Note: the PDK is modified. The flow below ran on IHP SG13G2 with a modified .lib file, in which the cells' delays, pin capacitances and power were randomly rescaled. The results are therefore not those of the original IHP SG13G2. The other PDK files (.lef, .gds, wire RC) are unchanged.

[config.mk]
export PLATFORM = ihp-sg13g2
export DESIGN_NAME = srt4_div_arbiter_flat
export DESIGN_NICKNAME = d
export VERILOG_FILES = /design/src/rtl/srt4_div_arbiter_if.sv /design/src/rtl/srt4_div_arbiter.sv /design/src/flat_wrapper.sv
export SDC_FILE = /design/constraint.sdc
export NUM_CORES = 1
export LEC_CHECK = 0
export BUFFER_PORTS_ARGS = -buffer_cell sg13g2_buf_2
export CAP_MARGIN = 30
export CORE_AREA = 18 18 127 130
export CTS_CLUSTER_SIZE = 8
export DETAILED_ROUTE_END_ITERATION = 12
export DIE_AREA = 0 0 145 148
export LIB_FILES = /design/modified/sg13g2_stdcell_typ_1p20V_25C.lib
export PLACE_DENSITY = 0.88
export SYNTH_ARGS = -nofsm -noshare
export SYNTH_HDL_FRONTEND = slang
export SYNTH_SLANG_ARGS = --single-unit
[constraint.sdc]
create_clock -name clk -period 2.6 [get_ports clk]
set_input_delay 0.52 -clock clk [delete_from_list [all_inputs] [get_ports clk]]
set_output_delay 0.52 -clock clk [all_outputs]
set_load 0.01 [all_outputs]
[src/rtl/srt4_div_arbiter_if.sv]
// srt4_div_arbiter_if: client request/response bus plus divider begin/end link.
// slave = arbiter side, master = clients + divider side.
interface srt4_div_arbiter_if #(
  parameter int N_REQ = 4,
  parameter int WIDTH = 8
);
  logic [N_REQ-1:0]       req;
  logic [N_REQ*WIDTH-1:0] req_dividend;
  logic [N_REQ*WIDTH-1:0] req_divisor;
  logic [N_REQ-1:0]       gnt;
  logic [N_REQ-1:0]       rsp_valid;
  logic [WIDTH-1:0]       rsp_quotient;
  logic [WIDTH-1:0]       rsp_remainder;
  logic                   rsp_dbz;
  logic                   rsp_timeout;
  logic                   div_begin;
  logic [WIDTH-1:0]       div_dividend;
  logic [WIDTH-1:0]       div_divisor;
  logic                   div_flush_b;
  logic                   div_end;
  logic [WIDTH-1:0]       div_quotient;
  logic [WIDTH-1:0]       div_remainder;

  modport slave (
    input  req, req_dividend, req_divisor,
    input  div_end, div_quotient, div_remainder,
    output gnt, rsp_valid, rsp_quotient, rsp_remainder,
    output rsp_dbz, rsp_timeout,
    output div_begin, div_dividend, div_divisor, div_flush_b
  );

  modport master (
    output req, req_dividend, req_divisor,
    output div_end, div_quotient, div_remainder,
    input  gnt, rsp_valid, rsp_quotient, rsp_remainder,
    input  rsp_dbz, rsp_timeout,
    input  div_begin, div_dividend, div_divisor, div_flush_b
  );
endinterface

[src/rtl/srt4_div_arbiter.sv]
// srt4_div_arbiter: round-robin share of one SRT-4 divider among N_REQ
// clients. Ports: clk, rst_b (async low), bus (slave modport), busy.
module srt4_div_arbiter #(
  parameter int N_REQ   = 4,
  parameter int WIDTH   = 8,
  parameter int TIMEOUT = 255
) (
  input  logic              clk,
  input  logic              rst_b,
  srt4_div_arbiter_if.slave bus,
  output logic              busy
);
  localparam int LW = (N_REQ > 1) ? $clog2(N_REQ) : 1;
  localparam int CW = 16;

  typedef enum logic [2:0] {
    S_IDLE, S_LAUNCH, S_WAIT, S_ZERO,
    S_FLUSH1, S_FLUSH2, S_RESP
  } state_t;

  state_t           state, nxt;
  logic [LW-1:0]    last, owner, win;
  logic             hit, grant;
  logic [WIDTH-1:0] sel_dvd, sel_dvs;
  logic [WIDTH-1:0] dvd, dvs, q, r;
  logic             dbz, tmo;
  logic [CW-1:0]    cnt;
  int               idx;

  // first requester after the last winner, wrapping
  always_comb begin
    win = '0;
    hit = 1'b0;
    idx = 0;
    for (int k = 1; k <= N_REQ; k++) begin
      idx = int'(last) + k;
      if (idx >= N_REQ) idx = idx - N_REQ;
      if (!hit && bus.req[LW'(idx)]) begin
        hit = 1'b1;
        win = LW'(idx);
      end
    end
    sel_dvd = WIDTH'(bus.req_dividend >> (int'(win) * WIDTH));
    sel_dvs = WIDTH'(bus.req_divisor >> (int'(win) * WIDTH));
    grant = hit && (state == S_IDLE);
  end

  always_ff @(posedge clk or negedge rst_b) begin
    if (!rst_b) state <= S_IDLE;
    else        state <= nxt;
  end

  always_comb begin
    nxt           = state;
    bus.gnt       = '0;
    bus.rsp_valid = '0;
    bus.div_begin = 1'b0;
    bus.div_flush_b = 1'b1;
    busy          = (state != S_IDLE);
    unique case (state)
      S_IDLE: begin
        if (grant) begin
          bus.gnt = N_REQ'(1'b1) << win;
          nxt = (sel_dvs == '0) ? S_ZERO : S_LAUNCH;
        end
      end
      S_LAUNCH: begin
        bus.div_begin = 1'b1;
        nxt = S_WAIT;
      end
      S_WAIT: begin
        // a result on the last allowed cycle still wins
        if (bus.div_end) nxt = S_RESP;
        else if (cnt == CW'(TIMEOUT - 1)) nxt = S_FLUSH1;
      end
      S_ZERO: nxt = S_RESP;
      S_FLUSH1: begin
        bus.div_flush_b = 1'b0;
        nxt = S_FLUSH2;
      end
      S_FLUSH2: begin
        bus.div_flush_b = 1'b0;
        nxt = S_RESP;
      end
      S_RESP: begin
        bus.rsp_valid = N_REQ'(1'b1) << owner;
        nxt = S_IDLE;
      end
      default: nxt = S_IDLE;
    endcase
  end

  always_ff @(posedge clk or negedge rst_b) begin
    if (!rst_b) begin
      last  <= LW'(N_REQ - 1);
      owner <= '0;
      dvd   <= '0;
      dvs   <= '0;
      cnt   <= '0;
      q     <= '0;
      r     <= '0;
      dbz   <= 1'b0;
      tmo   <= 1'b0;
    end else begin
      if (grant) begin
        owner <= win;
        last  <= win;
        dvd   <= sel_dvd;
        dvs   <= sel_dvs;
      end
      if (state == S_LAUNCH)    cnt <= '0;
      else if (state == S_WAIT) cnt <= cnt + 1'b1;
      if (state == S_WAIT && bus.div_end) begin
        q   <= bus.div_quotient;
        r   <= bus.div_remainder;
        dbz <= 1'b0;
        tmo <= 1'b0;
      end
      if (state == S_ZERO) begin
        q   <= '1;
        r   <= dvd;
        dbz <= 1'b1;
        tmo <= 1'b0;
      end
      if (state == S_FLUSH2) begin
        q   <= '0;
        r   <= '0;
        dbz <= 1'b0;
        tmo <= 1'b1;
      end
    end
  end

  assign bus.div_dividend  = dvd;
  assign bus.div_divisor   = dvs;
  assign bus.rsp_quotient  = q;
  assign bus.rsp_remainder = r;
  assign bus.rsp_dbz       = dbz;
  assign bus.rsp_timeout   = tmo;
endmodule

[src/flat_wrapper.sv]
// flat-port wrapper written by rule: the top's interface ports become plain ports
module srt4_div_arbiter_flat 
#(
  parameter int N_REQ   = 4,
  parameter int WIDTH   = 8,
  parameter int TIMEOUT = 255
)
  (clk, rst_b, busy, bus_req, bus_req_dividend, bus_req_divisor, bus_div_end, bus_div_quotient, bus_div_remainder, bus_gnt, bus_rsp_valid, bus_rsp_quotient, bus_rsp_remainder, bus_rsp_dbz, bus_rsp_timeout, bus_div_begin, bus_div_dividend, bus_div_divisor, bus_div_flush_b);
  srt4_div_arbiter_if #(.N_REQ(N_REQ), .WIDTH(WIDTH)) bus_i ();
  input  logic clk;
  input  logic rst_b;
  output logic busy;
  input wire logic [$bits(bus_i.req)-1:0] bus_req;
  input wire logic [$bits(bus_i.req_dividend)-1:0] bus_req_dividend;
  input wire logic [$bits(bus_i.req_divisor)-1:0] bus_req_divisor;
  input wire logic [$bits(bus_i.div_end)-1:0] bus_div_end;
  input wire logic [$bits(bus_i.div_quotient)-1:0] bus_div_quotient;
  input wire logic [$bits(bus_i.div_remainder)-1:0] bus_div_remainder;
  output wire logic [$bits(bus_i.gnt)-1:0] bus_gnt;
  output wire logic [$bits(bus_i.rsp_valid)-1:0] bus_rsp_valid;
  output wire logic [$bits(bus_i.rsp_quotient)-1:0] bus_rsp_quotient;
  output wire logic [$bits(bus_i.rsp_remainder)-1:0] bus_rsp_remainder;
  output wire logic [$bits(bus_i.rsp_dbz)-1:0] bus_rsp_dbz;
  output wire logic [$bits(bus_i.rsp_timeout)-1:0] bus_rsp_timeout;
  output wire logic [$bits(bus_i.div_begin)-1:0] bus_div_begin;
  output wire logic [$bits(bus_i.div_dividend)-1:0] bus_div_dividend;
  output wire logic [$bits(bus_i.div_divisor)-1:0] bus_div_divisor;
  output wire logic [$bits(bus_i.div_flush_b)-1:0] bus_div_flush_b;
  assign bus_i.req = bus_req;
  assign bus_i.req_dividend = bus_req_dividend;
  assign bus_i.req_divisor = bus_req_divisor;
  assign bus_i.div_end = bus_div_end;
  assign bus_i.div_quotient = bus_div_quotient;
  assign bus_i.div_remainder = bus_div_remainder;
  assign bus_gnt = bus_i.gnt;
  assign bus_rsp_valid = bus_i.rsp_valid;
  assign bus_rsp_quotient = bus_i.rsp_quotient;
  assign bus_rsp_remainder = bus_i.rsp_remainder;
  assign bus_rsp_dbz = bus_i.rsp_dbz;
  assign bus_rsp_timeout = bus_i.rsp_timeout;
  assign bus_div_begin = bus_i.div_begin;
  assign bus_div_dividend = bus_i.div_dividend;
  assign bus_div_divisor = bus_i.div_divisor;
  assign bus_div_flush_b = bus_i.div_flush_b;
  srt4_div_arbiter #(.N_REQ(N_REQ), .WIDTH(WIDTH), .TIMEOUT(TIMEOUT)) u_core (.clk(clk), .rst_b(rst_b), .bus(bus_i), .busy(busy));
endmodule
[ihp-sg13g2_excerpts/config.mk]
# Some lines of ihp-sg13g2/config.mk
# A value set with ?= is a default, which the design's own settings replace.
export DONT_USE_CELLS += \
sg13g2_lgcp_1 \
sg13g2_sighold \
sg13g2_slgcp_1 \
sg13g2_dfrbp_2
export IO_PLACER_V ?= Metal2
export IO_PLACER_H ?= Metal3
export MIN_ROUTING_LAYER    ?= Metal2
export MAX_ROUTING_LAYER    ?= Metal5
[ihp-sg13g2_excerpts/tech.lef]
# Some lines of ihp-sg13g2/lef/sg13g2_tech.lef
LAYER Metal2
  TYPE ROUTING ;
  DIRECTION VERTICAL ;
  PITCH 0.48 ;
  WIDTH 0.20 ;
END Metal2
LAYER Metal3
  TYPE ROUTING ;
  DIRECTION HORIZONTAL ;
  PITCH 0.42 ;
  WIDTH 0.20 ;
END Metal3
LAYER Metal4
  TYPE ROUTING ;
  DIRECTION VERTICAL ;
  PITCH 0.48 ;
  WIDTH 0.20 ;
END Metal4
LAYER Metal5
  TYPE ROUTING ;
  DIRECTION HORIZONTAL ;
  PITCH 0.42 ;
  WIDTH 0.20 ;
END Metal5
# Some lines of ihp-sg13g2/lef/sg13g2_stdcell.lef
SITE CoreSite
  CLASS CORE ;
  SIZE 0.48 BY 3.78 ;
END CoreSite
[ihp-sg13g2_excerpts/setRC.tcl]
# Some lines of ihp-sg13g2/setRC.tcl
# kohm/um and pF/um, for estimates until the routed wires are extracted.
set_layer_rc -layer Metal2 -resistance 2.53519E-03 -capacitance 1.69121E-04
set_layer_rc -layer Metal3 -resistance 1.54329E-03 -capacitance 1.82832E-04
set_layer_rc -layer Metal4 -resistance 6.31424E-04 -capacitance 1.66454E-04
set_layer_rc -layer Metal5 -resistance 6.84051E-04 -capacitance 8.57431E-05
set_wire_rc -signal -resistance 2.07259E-03 -capacitance 1.73072E-04
set_wire_rc -clock -resistance 2.48603E-03 -capacitance 1.44812E-04
[ihp-sg13g2_excerpts/modified/cells.lib]
/* modified .lib (not the original values) */
/* An excerpt, not the whole library; the values are the modified ones that the flow read. Cells:
   for some kinds of gate, the type with the most instances after synthesis of the first run. It
   also covers part of the worst setup path after synthesis of the first run. Some of that path's
   arcs have their delay table, with only the index points near the path's slews and loads. Further
   tables are examples, with their first few index points only. Other cells, attributes and tables
   are omitted. */
/* /design/modified/sg13g2_stdcell_typ_1p20V_25C.lib (modified) */
library (sg13g2_stdcell_typ_1p20V_25C) {
  delay_model : table_lookup;
  capacitive_load_unit (1,pf);
  leakage_power_unit : "1pW";
  time_unit : "1ns";
  voltage_unit : "1V";
  input_threshold_pct_fall : 50;
  input_threshold_pct_rise : 50;
  nom_voltage : 1.2;
  output_threshold_pct_fall : 50;
  output_threshold_pct_rise : 50;
  slew_lower_threshold_pct_fall : 20;
  slew_lower_threshold_pct_rise : 20;
  slew_upper_threshold_pct_fall : 80;
  slew_upper_threshold_pct_rise : 80;
  power_lut_template (POWER_7x7ds1) {
    variable_1 : input_transition_time;
    variable_2 : total_output_net_capacitance;
  }
  lu_table_template (TIMING_DELAY_7x7ds1) {
    variable_1 : input_net_transition;
    variable_2 : total_output_net_capacitance;
  }
  power_lut_template (passive_POWER_7x1ds1) {
    variable_1 : input_transition_time;
  }
  cell (sg13g2_a21oi_1) {
    area : 9.072;
    cell_leakage_power : 243.836;
    pin (Y) {
      direction : "output";
      function : "!((A1*A2)+B1)";
      timing () {
        related_pin : "A1";
        timing_sense : negative_unate;
        timing_type : combinational;
        cell_rise (TIMING_DELAY_7x7ds1) {
          index_1 ("0.0186, 0.0966, 0.174");
          index_2 ("0.001, 0.0234, 0.039");
          values ( \
            "0.0440956, 0.167981, 0.252612", \
            "0.0682889, 0.198492, 0.283522", \
            "0.0815324, 0.224145, 0.310256" \
          );
        }
      }
    }
    pin (A1) {
      direction : "input";
      capacitance : 0.00274267;
    }
    pin (A2) {
      direction : "input";
      capacitance : 0.00277504;
    }
    pin (B1) {
      direction : "input";
      capacitance : 0.00261924;
    }
  }
  cell (sg13g2_and2_1) {
    area : 9.072;
    cell_leakage_power : 214.672;
    pin (X) {
      direction : "output";
      function : "(A*B)";
      timing () {
        related_pin : "A";
        timing_sense : positive_unate;
        timing_type : combinational;
        cell_rise (TIMING_DELAY_7x7ds1) {
          index_1 ("0.0186, 0.0966");
          index_2 ("0.001, 0.0234");
          values ( \
            "0.0576788, 0.117521", \
            "0.0856839, 0.146373" \
          );
        }
      }
    }
    pin (A) {
      direction : "input";
      capacitance : 0.00233916;
    }
    pin (B) {
      direction : "input";
      capacitance : 0.00233323;
    }
  }
  cell (sg13g2_buf_1) {
    area : 7.2576;
    cell_leakage_power : 233.872;
    pin (X) {
      direction : "output";
      function : "A";
      timing () {
        related_pin : "A";
        timing_sense : positive_unate;
        timing_type : combinational;
        cell_rise (TIMING_DELAY_7x7ds1) {
          index_1 ("0.174, 0.3294");
          index_2 ("0.0234, 0.039");
          values ( \
            "0.216889, 0.272216", \
            "0.257434, 0.312656" \
          );
        }
      }
    }
    pin (A) {
      direction : "input";
      capacitance : 0.00208232;
    }
  }
  cell (sg13g2_dfrbpq_1) {
    area : 48.9888;
    cell_leakage_power : 898.508;
    pin (Q) {
      direction : "output";
      function : "IQ";
      timing () {
        related_pin : "CLK";
        timing_sense : non_unate;
        timing_type : rising_edge;
        cell_rise (TIMING_DELAY_7x7ds1) {
          index_1 ("0.0186, 0.0966, 0.174");
          index_2 ("0.001, 0.0234");
          values ( \
            "0.184448, 0.261436", \
            "0.228782, 0.306448", \
            "0.259071, 0.336595" \
          );
        }
      }
    }
    pin (CLK) {
      direction : "input";
      capacitance : 0.00279738;
      internal_power () {
        rise_power (passive_POWER_7x1ds1) {
          index_1 ("0.0186, 0.0966, 0.174");
          values ( \
            "0.00916884, 0.00884821, 0.00887013" \
          );
        }
      }
    }
    pin (D) {
      direction : "input";
      capacitance : 0.00143382;
    }
    pin (RESET_B) {
      direction : "input";
      capacitance : 0.00513753;
    }
    ff (IQ,IQN) {
      clear : "RESET_B'";
      clocked_on : "CLK";
      next_state : "D";
    }
  }
  cell (sg13g2_inv_1) {
    area : 5.4432;
    cell_leakage_power : 144.907;
    pin (Y) {
      direction : "output";
      function : "!(A)";
      timing () {
        related_pin : "A";
        timing_sense : negative_unate;
        timing_type : combinational;
        cell_rise (TIMING_DELAY_7x7ds1) {
          index_1 ("0.0186, 0.0966");
          index_2 ("0.001, 0.0234, 0.039");
          values ( \
            "0.0240607, 0.0993294, 0.14992", \
            "0.0466051, 0.149033, 0.20164" \
          );
        }
      }
    }
    pin (A) {
      direction : "input";
      capacitance : 0.00283878;
    }
  }
  cell (sg13g2_mux2_1) {
    area : 18.144;
    cell_leakage_power : 295.607;
    pin (X) {
      direction : "output";
      function : "(!S*A0)+(S*A1)";
      timing () {
        related_pin : "A0";
        timing_sense : positive_unate;
        timing_type : combinational;
        cell_rise (TIMING_DELAY_7x7ds1) {
          index_1 ("0.0186, 0.0966, 0.174");
          index_2 ("0.001, 0.0234, 0.039");
          values ( \
            "0.114311, 0.216491, 0.280719", \
            "0.165695, 0.268357, 0.332724", \
            "0.200662, 0.304616, 0.36919" \
          );
        }
      }
      internal_power () {
        related_pin : "S";
        rise_power (POWER_7x7ds1) {
          index_1 ("0.0186, 0.0966, 0.174");
          index_2 ("0.001, 0.0234, 0.039");
          values ( \
            "0.00780602, 0.00813334, 0.00815699", \
            "0.00772747, 0.00803819, 0.00808841", \
            "0.00770064, 0.00795047, 0.00800344" \
          );
        }
      }
    }
    pin (A0) {
      direction : "input";
      capacitance : 0.00280836;
    }
    pin (A1) {
      direction : "input";
      capacitance : 0.00291346;
    }
    pin (S) {
      direction : "input";
      capacitance : 0.00510081;
    }
  }
  cell (sg13g2_nand2_1) {
    area : 7.2576;
    cell_leakage_power : 138.118;
    pin (Y) {
      direction : "output";
      function : "!(A*B)";
      timing () {
        related_pin : "A";
        timing_sense : negative_unate;
        timing_type : combinational;
        cell_fall (TIMING_DELAY_7x7ds1) {
          index_1 ("0.0966, 0.174, 0.3294, 0.6408");
          index_2 ("0.001, 0.0234");
          values ( \
            "0.0751623, 0.235151", \
            "0.0933972, 0.285701", \
            "0.118334, 0.36516", \
            "0.153698, 0.482409" \
          );
        }
      }
    }
    pin (A) {
      direction : "input";
      capacitance : 0.00357855;
    }
    pin (B) {
      direction : "input";
      capacitance : 0.00369287;
    }
  }
  cell (sg13g2_nor2_1) {
    area : 7.2576;
    cell_leakage_power : 135.165;
    pin (Y) {
      direction : "output";
      function : "!(A+B)";
      internal_power () {
        related_pin : "B";
        rise_power (POWER_7x7ds1) {
          index_1 ("0.0186, 0.0966");
          index_2 ("0.001, 0.0234");
          values ( \
            "0.00180351, 0.00214083", \
            "0.00173615, 0.00193633" \
          );
        }
      }
    }
    pin (A) {
      direction : "input";
      capacitance : 0.00352719;
    }
    pin (B) {
      direction : "input";
      capacitance : 0.00338611;
    }
  }
  cell (sg13g2_nor3_1) {
    area : 9.072;
    pin (Y) {
      direction : "output";
      function : "!(A+B+C)";
      timing () {
        related_pin : "C";
        timing_sense : negative_unate;
        timing_type : combinational;
        cell_fall (TIMING_DELAY_7x7ds1) {
          index_1 ("0.0186, 0.0966");
          index_2 ("0.001, 0.0234");
          values ( \
            "0.0267278, 0.0821038", \
            "0.0531142, 0.133776" \
          );
        }
      }
    }
    pin (A) {
      direction : "input";
      capacitance : 0.00349274;
    }
    pin (B) {
      direction : "input";
      capacitance : 0.00350582;
    }
    pin (C) {
      direction : "input";
      capacitance : 0.00336256;
    }
  }
  cell (sg13g2_o21ai_1) {
    area : 9.072;
    cell_leakage_power : 168.431;
    pin (Y) {
      direction : "output";
      function : "!((A1+A2)*B1)";
      timing () {
        related_pin : "A1";
        timing_sense : negative_unate;
        timing_type : combinational;
        cell_rise (TIMING_DELAY_7x7ds1) {
          index_1 ("0.0186, 0.0966, 0.174");
          index_2 ("0.001, 0.0234, 0.039");
          values ( \
            "0.0808782, 0.270589, 0.400491", \
            "0.115371, 0.309799, 0.440043", \
            "0.1378, 0.343356, 0.474077" \
          );
        }
      }
    }
    pin (A1) {
      direction : "input";
      capacitance : 0.00360756;
    }
    pin (A2) {
      direction : "input";
      capacitance : 0.00357444;
    }
    pin (B1) {
      direction : "input";
      capacitance : 0.0034343;
    }
  }
  cell (sg13g2_or2_1) {
    area : 9.072;
    cell_leakage_power : 183.832;
    pin (X) {
      direction : "output";
      function : "(A+B)";
      timing () {
        related_pin : "A";
        timing_sense : positive_unate;
        timing_type : combinational;
        cell_rise (TIMING_DELAY_7x7ds1) {
          index_1 ("0.0186, 0.0966");
          index_2 ("0.001, 0.0234, 0.039");
          values ( \
            "0.0614397, 0.133352, 0.180694", \
            "0.101948, 0.174431, 0.22183" \
          );
        }
      }
    }
    pin (A) {
      direction : "input";
      capacitance : 0.00333281;
    }
    pin (B) {
      direction : "input";
      capacitance : 0.00310111;
    }
  }
  cell (sg13g2_xnor2_1) {
    area : 14.5152;
    cell_leakage_power : 387.586;
    pin (Y) {
      direction : "output";
      function : "!(A^B)";
      timing () {
        related_pin : "A";
        timing_sense : non_unate;
        timing_type : combinational;
        cell_rise (TIMING_DELAY_7x7ds1) {
          index_1 ("0.0186, 0.0966");
          index_2 ("0.001, 0.0234");
          values ( \
            "0.056028, 0.192007", \
            "0.0843959, 0.22514" \
          );
        }
      }
    }
    pin (A) {
      direction : "input";
      capacitance : 0.00607153;
    }
    pin (B) {
      direction : "input";
      capacitance : 0.00549537;
    }
  }
}
The following results are with the modified .lib, not the original.
Use of the excerpt's cells after synthesis of the first run
{ "synth_cell_usage": {"columns": ["cell_type", "n", "area_um2"], "rows": [
  ["dfrbpq_1", 57, 2792.4],
  ["nor2_1", 45, 326.6],
  ["mux2_1", 25, 453.6],
  ["o21ai_1", 21, 190.5],
  ["nor3_1", 18, 163.3],
  ["nand2_1", 16, 116.1],
  ["inv_1", 16, 87.1],
  ["a21oi_1", 14, 127.0],
  ["buf_1", 12, 87.1],
  ["or2_1", 9, 81.6],
  ["xnor2_1", 8, 116.1],
  ["and2_1", 3, 27.2],
  ["types not in the excerpt (17)", 71, 1277.2],
  ["all cells", 315, 5845.9]
]} }

Worst setup path after synthesis of the first run, arc by arc
OpenSTA, ideal clock, no wires.
{ "synth_launch": {"path_type": "input-to-output", "port_arrival_ns": 0.5200} }
{ "synth_arcs": {"columns": ["cell_type", "arc", "edges", "input_transition_ns", "fanout", "load_cap_pF", "cell_delay_ns", "t_out_ns"], "rows": [
  ["or2_1", "A to X", "rise to rise", 0.0000, 2, 0.0062, 0.0685, 0.5885],
  ["nor3_1", "C to Y", "rise to fall", 0.0388, 2, 0.0069, 0.0499, 0.6384],
  ["nor2_1", "B to Y", "fall to rise", 0.0376, 8, 0.0326, 0.2573, 0.8958],
  ["buf_1", "A to X", "rise to rise", 0.3186, 10, 0.0350, 0.2957, 1.1914],
  ["nand2_1", "A to Y", "rise to fall", 0.1931, 2, 0.0066, 0.1466, 1.3380],
  ["nor2_1", "B to Y", "fall to rise", 0.1120, 1, 0.0100, 0.1352, 1.4731]
]} }
{ "synth_path_end": {"t_arrival_ns": 1.4731, "required_time_ns": 2.0800, "slack_ns": 0.6069} }

The following results are with the modified .lib, not the original.
==> results.txt, run 1 <==
Worst path cell trace -> nor2_1, nand2b_1, nor2_1, nor2b_1, nor2b_1, buf_2
Vias -> 3,043
Crit path time final -> 2.37 ns
I/O pin total -> 132
Critical-path maximum fanout -> 8
Die Ht -> 148 um
Hold buffer count at cts -> 0
DRT antenna net count -> 0
Post_cts resized -> 0
Detail Placement HPWL -> 11.6 mm
Worst-Margin Slew -> 0.634 ns
Tapcells -> 0
Die X -> 145 um
Drt wl/cell -> 28.4 um
Fillers -> 571
WHS -> 0.364 ns
Final worst slack -> 0.231 ns
Yosys cell types -> 29
Remaining Overflow, GRT -> 0
RSZ-0062 raised after global routing -> no
# DRC -> 0
Diodes inserted -> 0
Post-Syn Area per Cell -> 18.6 um^2
WL final -> 14.0 mm
Vias in the first global route -> 3,107
Maxcap violations -> 0
Synth Register Bits -> 57
Crit. End Element -> primary output
Slowest cell delay on critical path -> 0.31 ns
Post-Synthesis Cell Area -> 5850 um^2
Initial core utilization -> 49.2%
Gp weighted congestion -> 0.626
Peak VDD IR -> 0.00656 V
H-tree levels -> 4
Sequential Area -> 2790 um^2
Setup-failing EPs final -> 0
Metal2 WL -> 7.17 mm
Setup TNS -> 0 ns
Area grow syn2layout -> 30.8%
Most frequent cells in the layout -> buf_2, dfrbpq_1, nor2_1
Worst min-delay path class -> flop to flop
Metal4 wire len -> 326 um
Num CTS Buffers -> 17
TritonCTS clock tree -> built
Share of post-route cells with drive strength above 1 -> 31.4%
Synthesized Nets -> 402
Final Hold Fails -> 0
Slew Viols, Final -> 0
Leak -> 690 nW
Setup bufs post-CTS -> 0
Drt first pass iters -> 4
Status -> finished with violations
Worst-skew pair later-pin latency -> 0.41 ns
Fin crit share -> 91.1%
Die area -> 21,500 um^2
Overall power -> 0.00404 W
Largest net degree at the start of global routing -> 17
Seq/Total Area, Yosys -> 47.8%
Row cnt -> 29
Initial antenna violation count -> 0
CP max stage cell -> nor2_1
Worst Skew -> 0.00480 ns
Port Buf Inserts -> 131
Critical path class -> flop to primary output
Clock buffer depth -> 2
Final nets -> 575
Failing checks -> fanout limit
Worst slack at placement -> 0.304 ns
Fmax -> 422 MHz
Max-fanout violation count -> 1
Multi-input gate area -> 2850 um^2
Root Buffer -> buf_4
Drt via density -> 6.17
Yosys warns -> 1
Core Region -> 11,900 um^2
First-pass GRT wire length -> 21.4 mm
WP data arrival -> 1.85 ns
Commonest non-fill, non-tap cell in the layout -> buf_2
CTS clk-pin slew, worst paths -> 0.04 ns
Slew HR -> 74.7%
GRT Total Usage -> 8.91%
CTS sink cnt -> 57
Drt initial violations -> 276
Gate count after technology mapping -> 315
Type of origin of the critical path -> flop
Metal3 Routed Length -> 6.49 mm
PD cells -> 528 nW/um^2
Critical path required time -> 2.08 ns
-- worst max-delay path: cells and delay by family, from the launching register on --
family	cells	cell delay, ns
simple gates	5	1.01
flops	1	0.30
buf+inv	1	0.14
-- path summary, 6_finish.rpt --
check	start	cells after the start	end	slack, ns
worst min-delay path	u_core.bus.rsp_timeout$_DFFE_PN0P_	1	u_core.bus.rsp_timeout$_DFFE_PN0P_	0.36
worst min register to register	u_core.bus.rsp_timeout$_DFFE_PN0P_	1	u_core.bus.rsp_timeout$_DFFE_PN0P_	0.36
worst max-delay path	u_core.state[0]$_DFFE_PN0P_	6	bus_gnt[1]	0.23
min in group asynchronous	rst_b	1	u_core.cnt[1]$_DFFE_PN0P_	0.41
worst max register to register	u_core.state[0]$_DFFE_PN0P_	6	u_core.bus.div_dividend[7]$_DFFE_PN0P_	0.53
max in group asynchronous	rst_b	3	u_core.bus.rsp_remainder[0]$_DFFE_PN0P_	1.54
-- cell type report --
cell class / count / share of cell area, %
Multi-Input combinational cell: 227 / 37.3
Sequential cell: 57 / 36.5
Timing Repair Buffer: 168 / 19.3
Clock buffer: 17 / 5.12
Inverter: 17 / 1.23
Clock inverter: 7 / 0.498
-- report_power, final --
part,internal [W],switching (W)
logic,0.000819,0.000685
registers,0.00139,0.000191
clock network,0.000700,0.000248
-- registers in the layout, summed over array words and instances, names as in the netlist --
register / flops
u_core.bus.div_dividend: 8
u_core.bus.div_divisor: 8
u_core.bus.rsp_dbz: 1
u_core.bus.rsp_quotient: 8
u_core.bus.rsp_remainder: 8
u_core.bus.rsp_timeout: 1
u_core.cnt: 16
u_core.last: 2
u_core.owner: 2
u_core.state: 3
-- cell families (layout without fill, tap and decap cells) --
group                  count (synthesis)  count (layout)  synth area share [%]
AND/OR/NAND/NOR                      124             124                  18.3
multiplexers                          42              42                  18.8
AO/OA/AOI/OAI                         49              49                  8.66
buffers and inverters                 31             209                  3.41
flip-flops                            57              57                  47.8
XOR/XNOR                              12              12                  2.98
-- synth_stat cells --
library cell | number | area share [%]
nor3_1 | 18 | 2.8
and3_1 | 2 | 0.43
nand2_2 | 1 | 0.19
and2_1 | 3 | 0.47
nor4_2 | 2 | 0.74
or2_1 | 9 | 1.4
nand3_1 | 6 | 0.93
a21o_1 | 2 | 0.43
o21ai_1 | 21 | 3.3
inv_2 | 1 | 0.12
xnor2_1 | 8 | 2.0
xor2_1 | 4 | 0.99
nor4_1 | 6 | 1.1
nor2b_1 | 3 | 0.47
a21oi_1 | 14 | 2.2
nor2_1 | 45 | 5.6
mux4_1 | 17 | 11
and4_1 | 1 | 0.25
nand2b_1 | 9 | 1.4
a221oi_1 | 9 | 2.2
dfrbpq_1 | 57 | 48
nand2_1 | 16 | 2.0
inv_1 | 16 | 1.5
nand3b_1 | 1 | 0.22
buf_1 | 12 | 1.5
mux2_1 | 25 | 7.8
nand4_1 | 2 | 0.37
buf_2 | 2 | 0.31
a22oi_1 | 3 | 0.56
-- metal layers --
metal / up-vias / share of wire (%) / track usage (%)
Metal1: 1547 / - / -
Metal2: 1418 / 51 / 22.9
Metal3: 78 / 46 / 14.0
Metal4: 0 / 2.3 / 0
Metal5: - / 0 / 0
-- stage by stage --
| step | cell area [um^2] | std cells | util, % |
|---|---|---|---|
| final | 7650 | 493 | 64.3 |
| after global routing | 7650 | 493 | 64.3 |
| after CTS | 7650 | 493 | 64.3 |
| after detailed placement | 7220 | 469 | 60.7 |
| after global placement | 7220 | 469 | 60.7 |
| after floorplan | 5850 | 315 | - |
Power figures use the tool's default switching activity.
==> run 2, diff against run 1 <==
==> constraint.sdc (replaced) <==
create_clock -name clk -period 2.6 [get_ports clk]
set_input_delay 0.78 -clock clk [delete_from_list [all_inputs] [get_ports clk]]
set_output_delay 0.78 -clock clk [all_outputs]
set_load 0.01 [all_outputs]
The following results are with the modified .lib, not the original.
==> run 2 against run 1 <==
Against the previous run:
- the flow still finishes with violations (fanout limit)
- largest cell class unchanged
- count of clock-buffer cells in the layout unchanged
- via count decreased by 2.4%
- global-route usage about the same
- largest power group unchanged
==> results.txt, run 2 (same netlist as run 1, synthesis figures left out) <==
Status -> finished with violations
Failing checks -> fanout limit
Critical path class -> input pin to primary output
Fin crit share -> 95.6% (+4.5 points)
Combinational share of power -> 37.2% (about the same)
Initial core utilization -> 49.2% (unchanged)
Vias in the first global route -> 3,129 (+0.71%)
Port Buf Inserts -> 131 (unchanged)
Drt initial violations -> 214 (-22%)
Largest net degree at the start of global routing -> 17 (unchanged)
Initial antenna violation count -> 0 (unchanged)
Fmax -> 402 MHz (-4.7%)
Critical path's most frequent cell -> buf_2
Fin util -> 64.3% (about the same)
Drt wl/cell -> 27.8 um (-2.1%)
Tapcells -> 0 (unchanged)
Critical-path maximum fanout -> 5 (-3)
GRT Total Usage -> 8.88% (-0.028 points)
DP Cell Count -> 467 (-0.43%)
Worst-skew pair later-pin latency -> 0.41 ns (about the same)
Die area -> 21,500 um^2 (unchanged)
Detail Placement HPWL -> 11.2 mm (-3.5%)
DRT antenna net count -> 0 (unchanged)
Worst path cell trace -> buf_2, or2_1, nor3_1, nor2_2, buf_1, and3_1, buf_2
Remaining Overflow, GRT -> 0 (unchanged)
Peak VDD IR -> 0.00477 V (-27%)
Max reg flops -> 16 (unchanged)
Area grow syn2layout -> 30.7% (about the same)
Clock buffer depth -> 2 (unchanged)
Final worst slack -> 0.115 ns (-0.116 ns)
Biggest register -> u_core.cnt
Root Buffer -> buf_4
Slew Viols, Final -> 0 (unchanged)
Maxcap violations -> 0 (unchanged)
Core Region -> 11,900 um^2 (unchanged)
Die Ht -> 148 um (unchanged)
Hold buffer count at cts -> 0 (unchanged)
Commonest non-fill, non-tap cell in the layout -> buf_2
Worst slack at placement -> 0.0325 ns (-0.272 ns)
Worst-Margin Slew -> 0.598 ns (-0.0364 ns)
Type of origin of the critical path -> input pin
Slew HR -> 76.2% (+1.5 points)
CTS clk-pin slew, worst paths -> 0.04 ns (about the same)
WL final -> 13.7 mm (-2.3%)
Crit. End Element -> primary output
Gp weighted congestion -> 0.622 (-0.56%)
Most frequent cells in the layout -> buf_2, dfrbpq_1, nor2_1
Diodes inserted -> 0 (unchanged)
CP max stage cell -> nor3_1
Final Hold Fails -> 0 (unchanged)
Clk pwr share -> 23.5% (about the same)
Final cell count without fillers -> 492 (-0.20%)
First-pass GRT wire length -> 21.3 mm (-0.10%)
Drt via density -> 6.03 (-2.2%)
Seq pwr share -> 39.3% (about the same)
Slowest cell delay on critical path -> 0.23 ns (-0.08 ns)
CTS sink cnt -> 57 (unchanged)
Critical path required time -> 1.82 ns (-0.26 ns)
I/O pin total -> 132 (unchanged)
TritonCTS clock tree -> built
Worst Skew -> 0.00441 ns (-0.000399 ns)
RSZ-0062 raised after global routing -> no
Crit path time final -> 2.48 ns (+0.116 ns)
P_sw -> 0.00112 W (-0.75%)
Final nets -> 574 (-0.17%)
Worst min-delay path class -> flop to flop
# DRC -> 0 (unchanged)
Share of post-route cells with drive strength above 1 -> 32.1% (+0.67 points)
Die X -> 145 um (unchanged)
Setup-failing EPs final -> 0 (unchanged)
Vias -> 2,969 (-2.4%)
WP data arrival -> 1.70 ns (-0.15 ns)
Drt first pass iters -> 4 (unchanged)
Max-fanout violation count -> 1 (unchanged)
Pint -> 0.00291 W (about the same)
FF-to-FF setup slack -> 0.45 ns (-0.08 ns)
Switch share -> 27.7% (-0.15 points)
PD cells -> 527 nW/um^2 (-0.10%)
Leak -> 692 nW (+0.31%)
Setup TNS -> 0 ns (unchanged)
H-tree levels -> 4 (unchanged)
Num CTS Buffers -> 17 (unchanged)
Row cnt -> 29 (unchanged)
[run 2: worst paths after layout]
check / start / to / cells past startpoint
max in group asynchronous: rst_b / u_core.bus.rsp_remainder[0]$_DFFE_PN0P_ / 3
setup reg to reg: u_core.state[0]$_DFFE_PN0P_ / u_core.cnt[14]$_DFFE_PN0P_ / 6
hold reg to reg: u_core.bus.rsp_timeout$_DFFE_PN0P_ / u_core.bus.rsp_timeout$_DFFE_PN0P_ / 1
setup / recovery: bus_req[1] / bus_gnt[2] / 7
min in group asynchronous: rst_b / u_core.bus.rsp_quotient[2]$_DFFE_PN0P_ / 1
hold / removal: u_core.bus.rsp_timeout$_DFFE_PN0P_ / u_core.bus.rsp_timeout$_DFFE_PN0P_ / 1
[run 2: cell type report]
| cell class | instances | area (um^2) |
|---|---|---|
| inverter | 17 | 94.3 |
| fill | 575 | 4250 |
| clock buffer | 17 | 392 |
| clock inverter | 7 | 38.1 |
| multi-input combinational | 227 | 2860 |
| sequential | 57 | 2790 |
| timing repair buffer | 167 | 1460 |
[run 2: power by group through the flow]
stage	Clock [W]	Sequential (W)	Combinational, W
after floorplan	0	0.00159	0.000856
after global placement	0	0.00158	0.00144
after detailed placement	0	0.00159	0.00150
after CTS	0.000963	0.00158	0.00150
after global routing	0.00101	0.00162	0.00163
final	0.000948	0.00158	0.00150
[run 2: through the flow]
step	hold WS, ns	total power (W)	area [um^2]
2_1_floorplan	0.351	0.00245	5850
3_3_place_gp	0.343	0.00302	7200
3_5_place_dp	0.356	0.00309	7200
4_1_cts	0.369	0.00404	7630
5_1_grt	0.380	0.00426	7640
6_report	0.371	0.00403	7640
[run 2: worst max-delay path, delay by kind of cell]
kind                   cells  cell delay [ns]
buffers and inverters      3             0.35
and+or+nand+nor            4             0.57
[run 2: what timing repair did]
action	in CTS	in global routing
setup buffers	0	1
setup endpoints to repair	0	4
resized for setup	0	2
endpoints found under the hold margin	0	0
[run 2: per-layer routing]
| metal | part of all wire [%] | routed length (um) | up-vias | GRT usage (%) |
|---|---|---|---|---|
| Metal2 | 51 | 6970 | 1346 | 22.6 |
| Metal5 | 0.25 | 34 | - | 0 |
| Metal3 | 46 | 6350 | 73 | 14.1 |
| Metal4 | 2.3 | 308 | 6 | 0 |
| Metal1 | - | - | 1544 | - |
==> run 3, diff against run 2 <==
==> constraint.sdc (replaced) <==
create_clock -name clk -period 2.6 [get_ports clk]
set_input_delay 0.26 -clock clk [delete_from_list [all_inputs] [get_ports clk]]
set_output_delay 0.26 -clock clk [all_outputs]
set_load 0.01 [all_outputs]
The following results are with the modified .lib, not the original.
==> run 3 against run 2 <==
Against the previous run:
- the flow still finishes with violations (fanout limit)
- sequential cell count did not move
- total power fell by 0.23%
- largest power group unchanged
- maximum frequency rose by 8.6%
- sequential power barely moved
- critical path type is now flop to primary output
- count of clock-buffer cells in the layout did not move
- critical endpoint is now bus_gnt[1]
- die area did not move
- highest routed layer is now Metal4
==> results.txt, run 3 (same netlist as run 1, synthesis figures left out) <==
PD cells -> 528 nW/um^2 (+0.22%)
Area grow syn2layout -> 30.1%
Worst-skew pair later-pin latency -> 0.42 ns (about the same)
Share of post-route cells with drive strength above 1 -> 32.0% (-0.081 points)
Setup TNS -> 0 ns (unchanged)
WP data arrival -> 2.03 ns (+0.33 ns)
Critical-path maximum fanout -> 7 (+2)
Top routing layer used -> Metal4
Row cnt -> 29 (unchanged)
Num CTS Buffers -> 17 (unchanged)
FF-to-FF setup slack -> 0.47 ns (+0.02 ns)
Hold path cells -> 3 (+2)
H-tree levels -> 4 (unchanged)
Setup bufs post-CTS -> 0 (unchanged)
Max-fanout violation count -> 1 (unchanged)
TritonCTS clock tree -> built
Switch share -> 27.6% (-0.070 points)
Final Hold Fails -> 0 (unchanged)
Clock buffer depth -> 2 (unchanged)
Status -> finished with violations
Vias in the first global route -> 3,028 (-3.2%)
Initial core utilization -> 49.2% (unchanged)
CTS sink cnt -> 57 (unchanged)
Tapcells -> 0 (unchanged)
Most frequent cells in the layout -> buf_2, dfrbpq_1, nor2_1
Maxcap violations -> 0 (unchanged)
Max reg flops -> 16 (unchanged)
Largest net degree at the start of global routing -> 17 (unchanged)
Slowest cell delay on critical path -> 0.31 ns (+0.08 ns)
Peak VDD IR -> 0.00735 V (+54%)
Detail Placement HPWL -> 11.2 mm (+0.47%)
P_sw -> 0.00111 W (-0.49%)
Drt initial violations -> 223 (+4.2%)
Type of origin of the critical path -> flop
Worst r2r src -> u_core.last[1]$_DFFE_PN1P_
HP Start -> bus_div_quotient[7]
Die X -> 145 um (unchanged)
WHS -> 0.111 ns (-0.260 ns)
Metal3 Routed Length -> 6.28 mm (-1.1%)
Root Buffer -> buf_4
RSZ-0062 raised after global routing -> no
RR Endpoint -> u_core.bus.div_dividend[4]$_DFFE_PN0P_
Diodes inserted -> 0 (unchanged)
I/O pin total -> 132 (unchanged)
DRT antenna net count -> 0 (unchanged)
Hold Path Sink -> u_core.bus.rsp_quotient[7]$_DFFE_PN0P_
Drt wl/cell -> 28.2 um (+1.5%)
Failing checks -> fanout limit
Gp weighted congestion -> 0.618 (-0.72%)
Remaining Overflow, GRT -> 0 (unchanged)
Combinational share of power -> 37.1% (about the same)
WL final -> 13.7 mm (+0.49%)
Metal2 WL -> 7.02 mm (+0.75%)
Critical path required time -> 2.34 ns (+0.52 ns)
Port Buf Inserts -> 131 (unchanged)
Worst R2R Path Depth -> 7 (+1)
Fmax -> 437 MHz (+8.6%)
Vias -> 2,974 (+0.17%)
Worst min-delay path class -> input pin to flop
Die area -> 21,500 um^2 (unchanged)
Worst-Margin Slew -> 0.601 ns (+0.00341 ns)
Leak -> 693 nW (+0.17%)
Biggest register -> u_core.cnt
Critical path class -> flop to primary output
Drt via density -> 6.11 (+1.2%)
Fin crit share -> 88.0% (-7.5 points)
GRT Total Usage -> 8.82% (-0.061 points)
Core Region -> 11,900 um^2 (unchanged)
CP max stage cell -> nor2_1
Setup-failing EPs final -> 0 (unchanged)
CTS clk-pin slew, worst paths -> 0.04 ns (about the same)
Metal4 wire len -> 430 um (+40%)
Worst Skew -> 0.00543 ns (+0.00102 ns)
Initial antenna violation count -> 0 (unchanged)
Worst path cell trace -> nor2_1, nand2b_1, nor2_1, buf_2, nor2b_1, nor2b_1, buf_2
Drt first pass iters -> 4 (unchanged)
Pint -> 0.00291 W (-0.14%)
Die Ht -> 148 um (unchanged)
Slew HR -> 76.0% (-0.14 points)
Commonest non-fill, non-tap cell in the layout -> buf_2
Hold buffer count at cts -> 0 (unchanged)
Crit path time final -> 2.29 ns (-0.196 ns)
Slew Viols, Final -> 0 (unchanged)
# DRC -> 0 (unchanged)
Clk pwr share -> 23.7% (+0.2 points)
Final nets -> 569 (-0.87%)
First-pass GRT wire length -> 21.1 mm (-0.88%)
Seq pwr share -> 39.2% (about the same)
Crit. End Element -> primary output
Post_cts resized -> 0 (unchanged)
run 3: changes by cell type in the layout (fill, tap and decap cells not counted):
cell,previous run,this run
buf_1,32,27
nor2_1,43,45
nor2_2,2,0
buf_4,2,1
buf_8,16,17
run 3: power groups by stage:
stage | sequential, W | combinational, W | clock (W)
after floorplan | 0.00159 | 0.000856 | 0
after global placement | 0.00158 | 0.00144 | 0
after detailed placement | 0.00159 | 0.00150 | 0
after CTS | 0.00158 | 0.00150 | 0.000964
after global routing | 0.00161 | 0.00163 | 0.00100
final | 0.00158 | 0.00149 | 0.000953
run 3: area by class of cell:
class | instances | area (um^2)
Inverter | 17 | 94.3
Timing Repair Buffer | 162 | 1440
Sequential cell | 57 | 2790
Fill cell | 588 | 4290
Clock inverter | 7 | 38.1
Clock buffer | 17 | 392
Multi-Input combinational cell | 227 | 2850
run 3: worst max-delay path by stage:
stage / cells past startpoint / endpoint / from
global route: 7 / bus_gnt[1] / u_core.state[0]$_DFFE_PN0P_
global placement: 8 / u_core.bus.div_dividend[1]$_DFFE_PN0P_ / bus_req[1]
floorplan: 6 / u_core.bus.div_dividend[2]$_DFFE_PN0P_ / bus_req[1]
detailed placement: 8 / u_core.bus.div_dividend[4]$_DFFE_PN0P_ / bus_req[1]
CTS: 7 / bus_gnt[1] / u_core.state[0]$_DFFE_PN0P_
finish: 7 / bus_gnt[1] / u_core.state[1]$_DFFE_PN0P_
run 3: metrics by stage:
step	cells	area (um^2)	worst slack [ns]	power, W	util [%]
after CTS	487	7610	0.317	0.00404	64.0
after floorplan	315	5850	0.895	0.00245	-
final	487	7610	0.311	0.00402	64.0
after detailed placement	463	7180	0.383	0.00308	60.3
after global placement	463	7180	0.534	0.00301	60.3
after global routing	487	7610	0.0881	0.00424	64.0
run 3: critical path, delay by kind of cell (launching register included):
family,cells,cell delay [ns]
DFF,1,0.29
and+or+nand+nor,5,0.93
buffers and inverters,2,0.39
run 3: metal layers:
layer | global-route usage [%] | up-vias
Metal1 | - | 1541
Metal5 | 0 | -
Metal2 | 22.8 | 1348
Metal4 | 0 | 0
Metal3 | 13.7 | 85
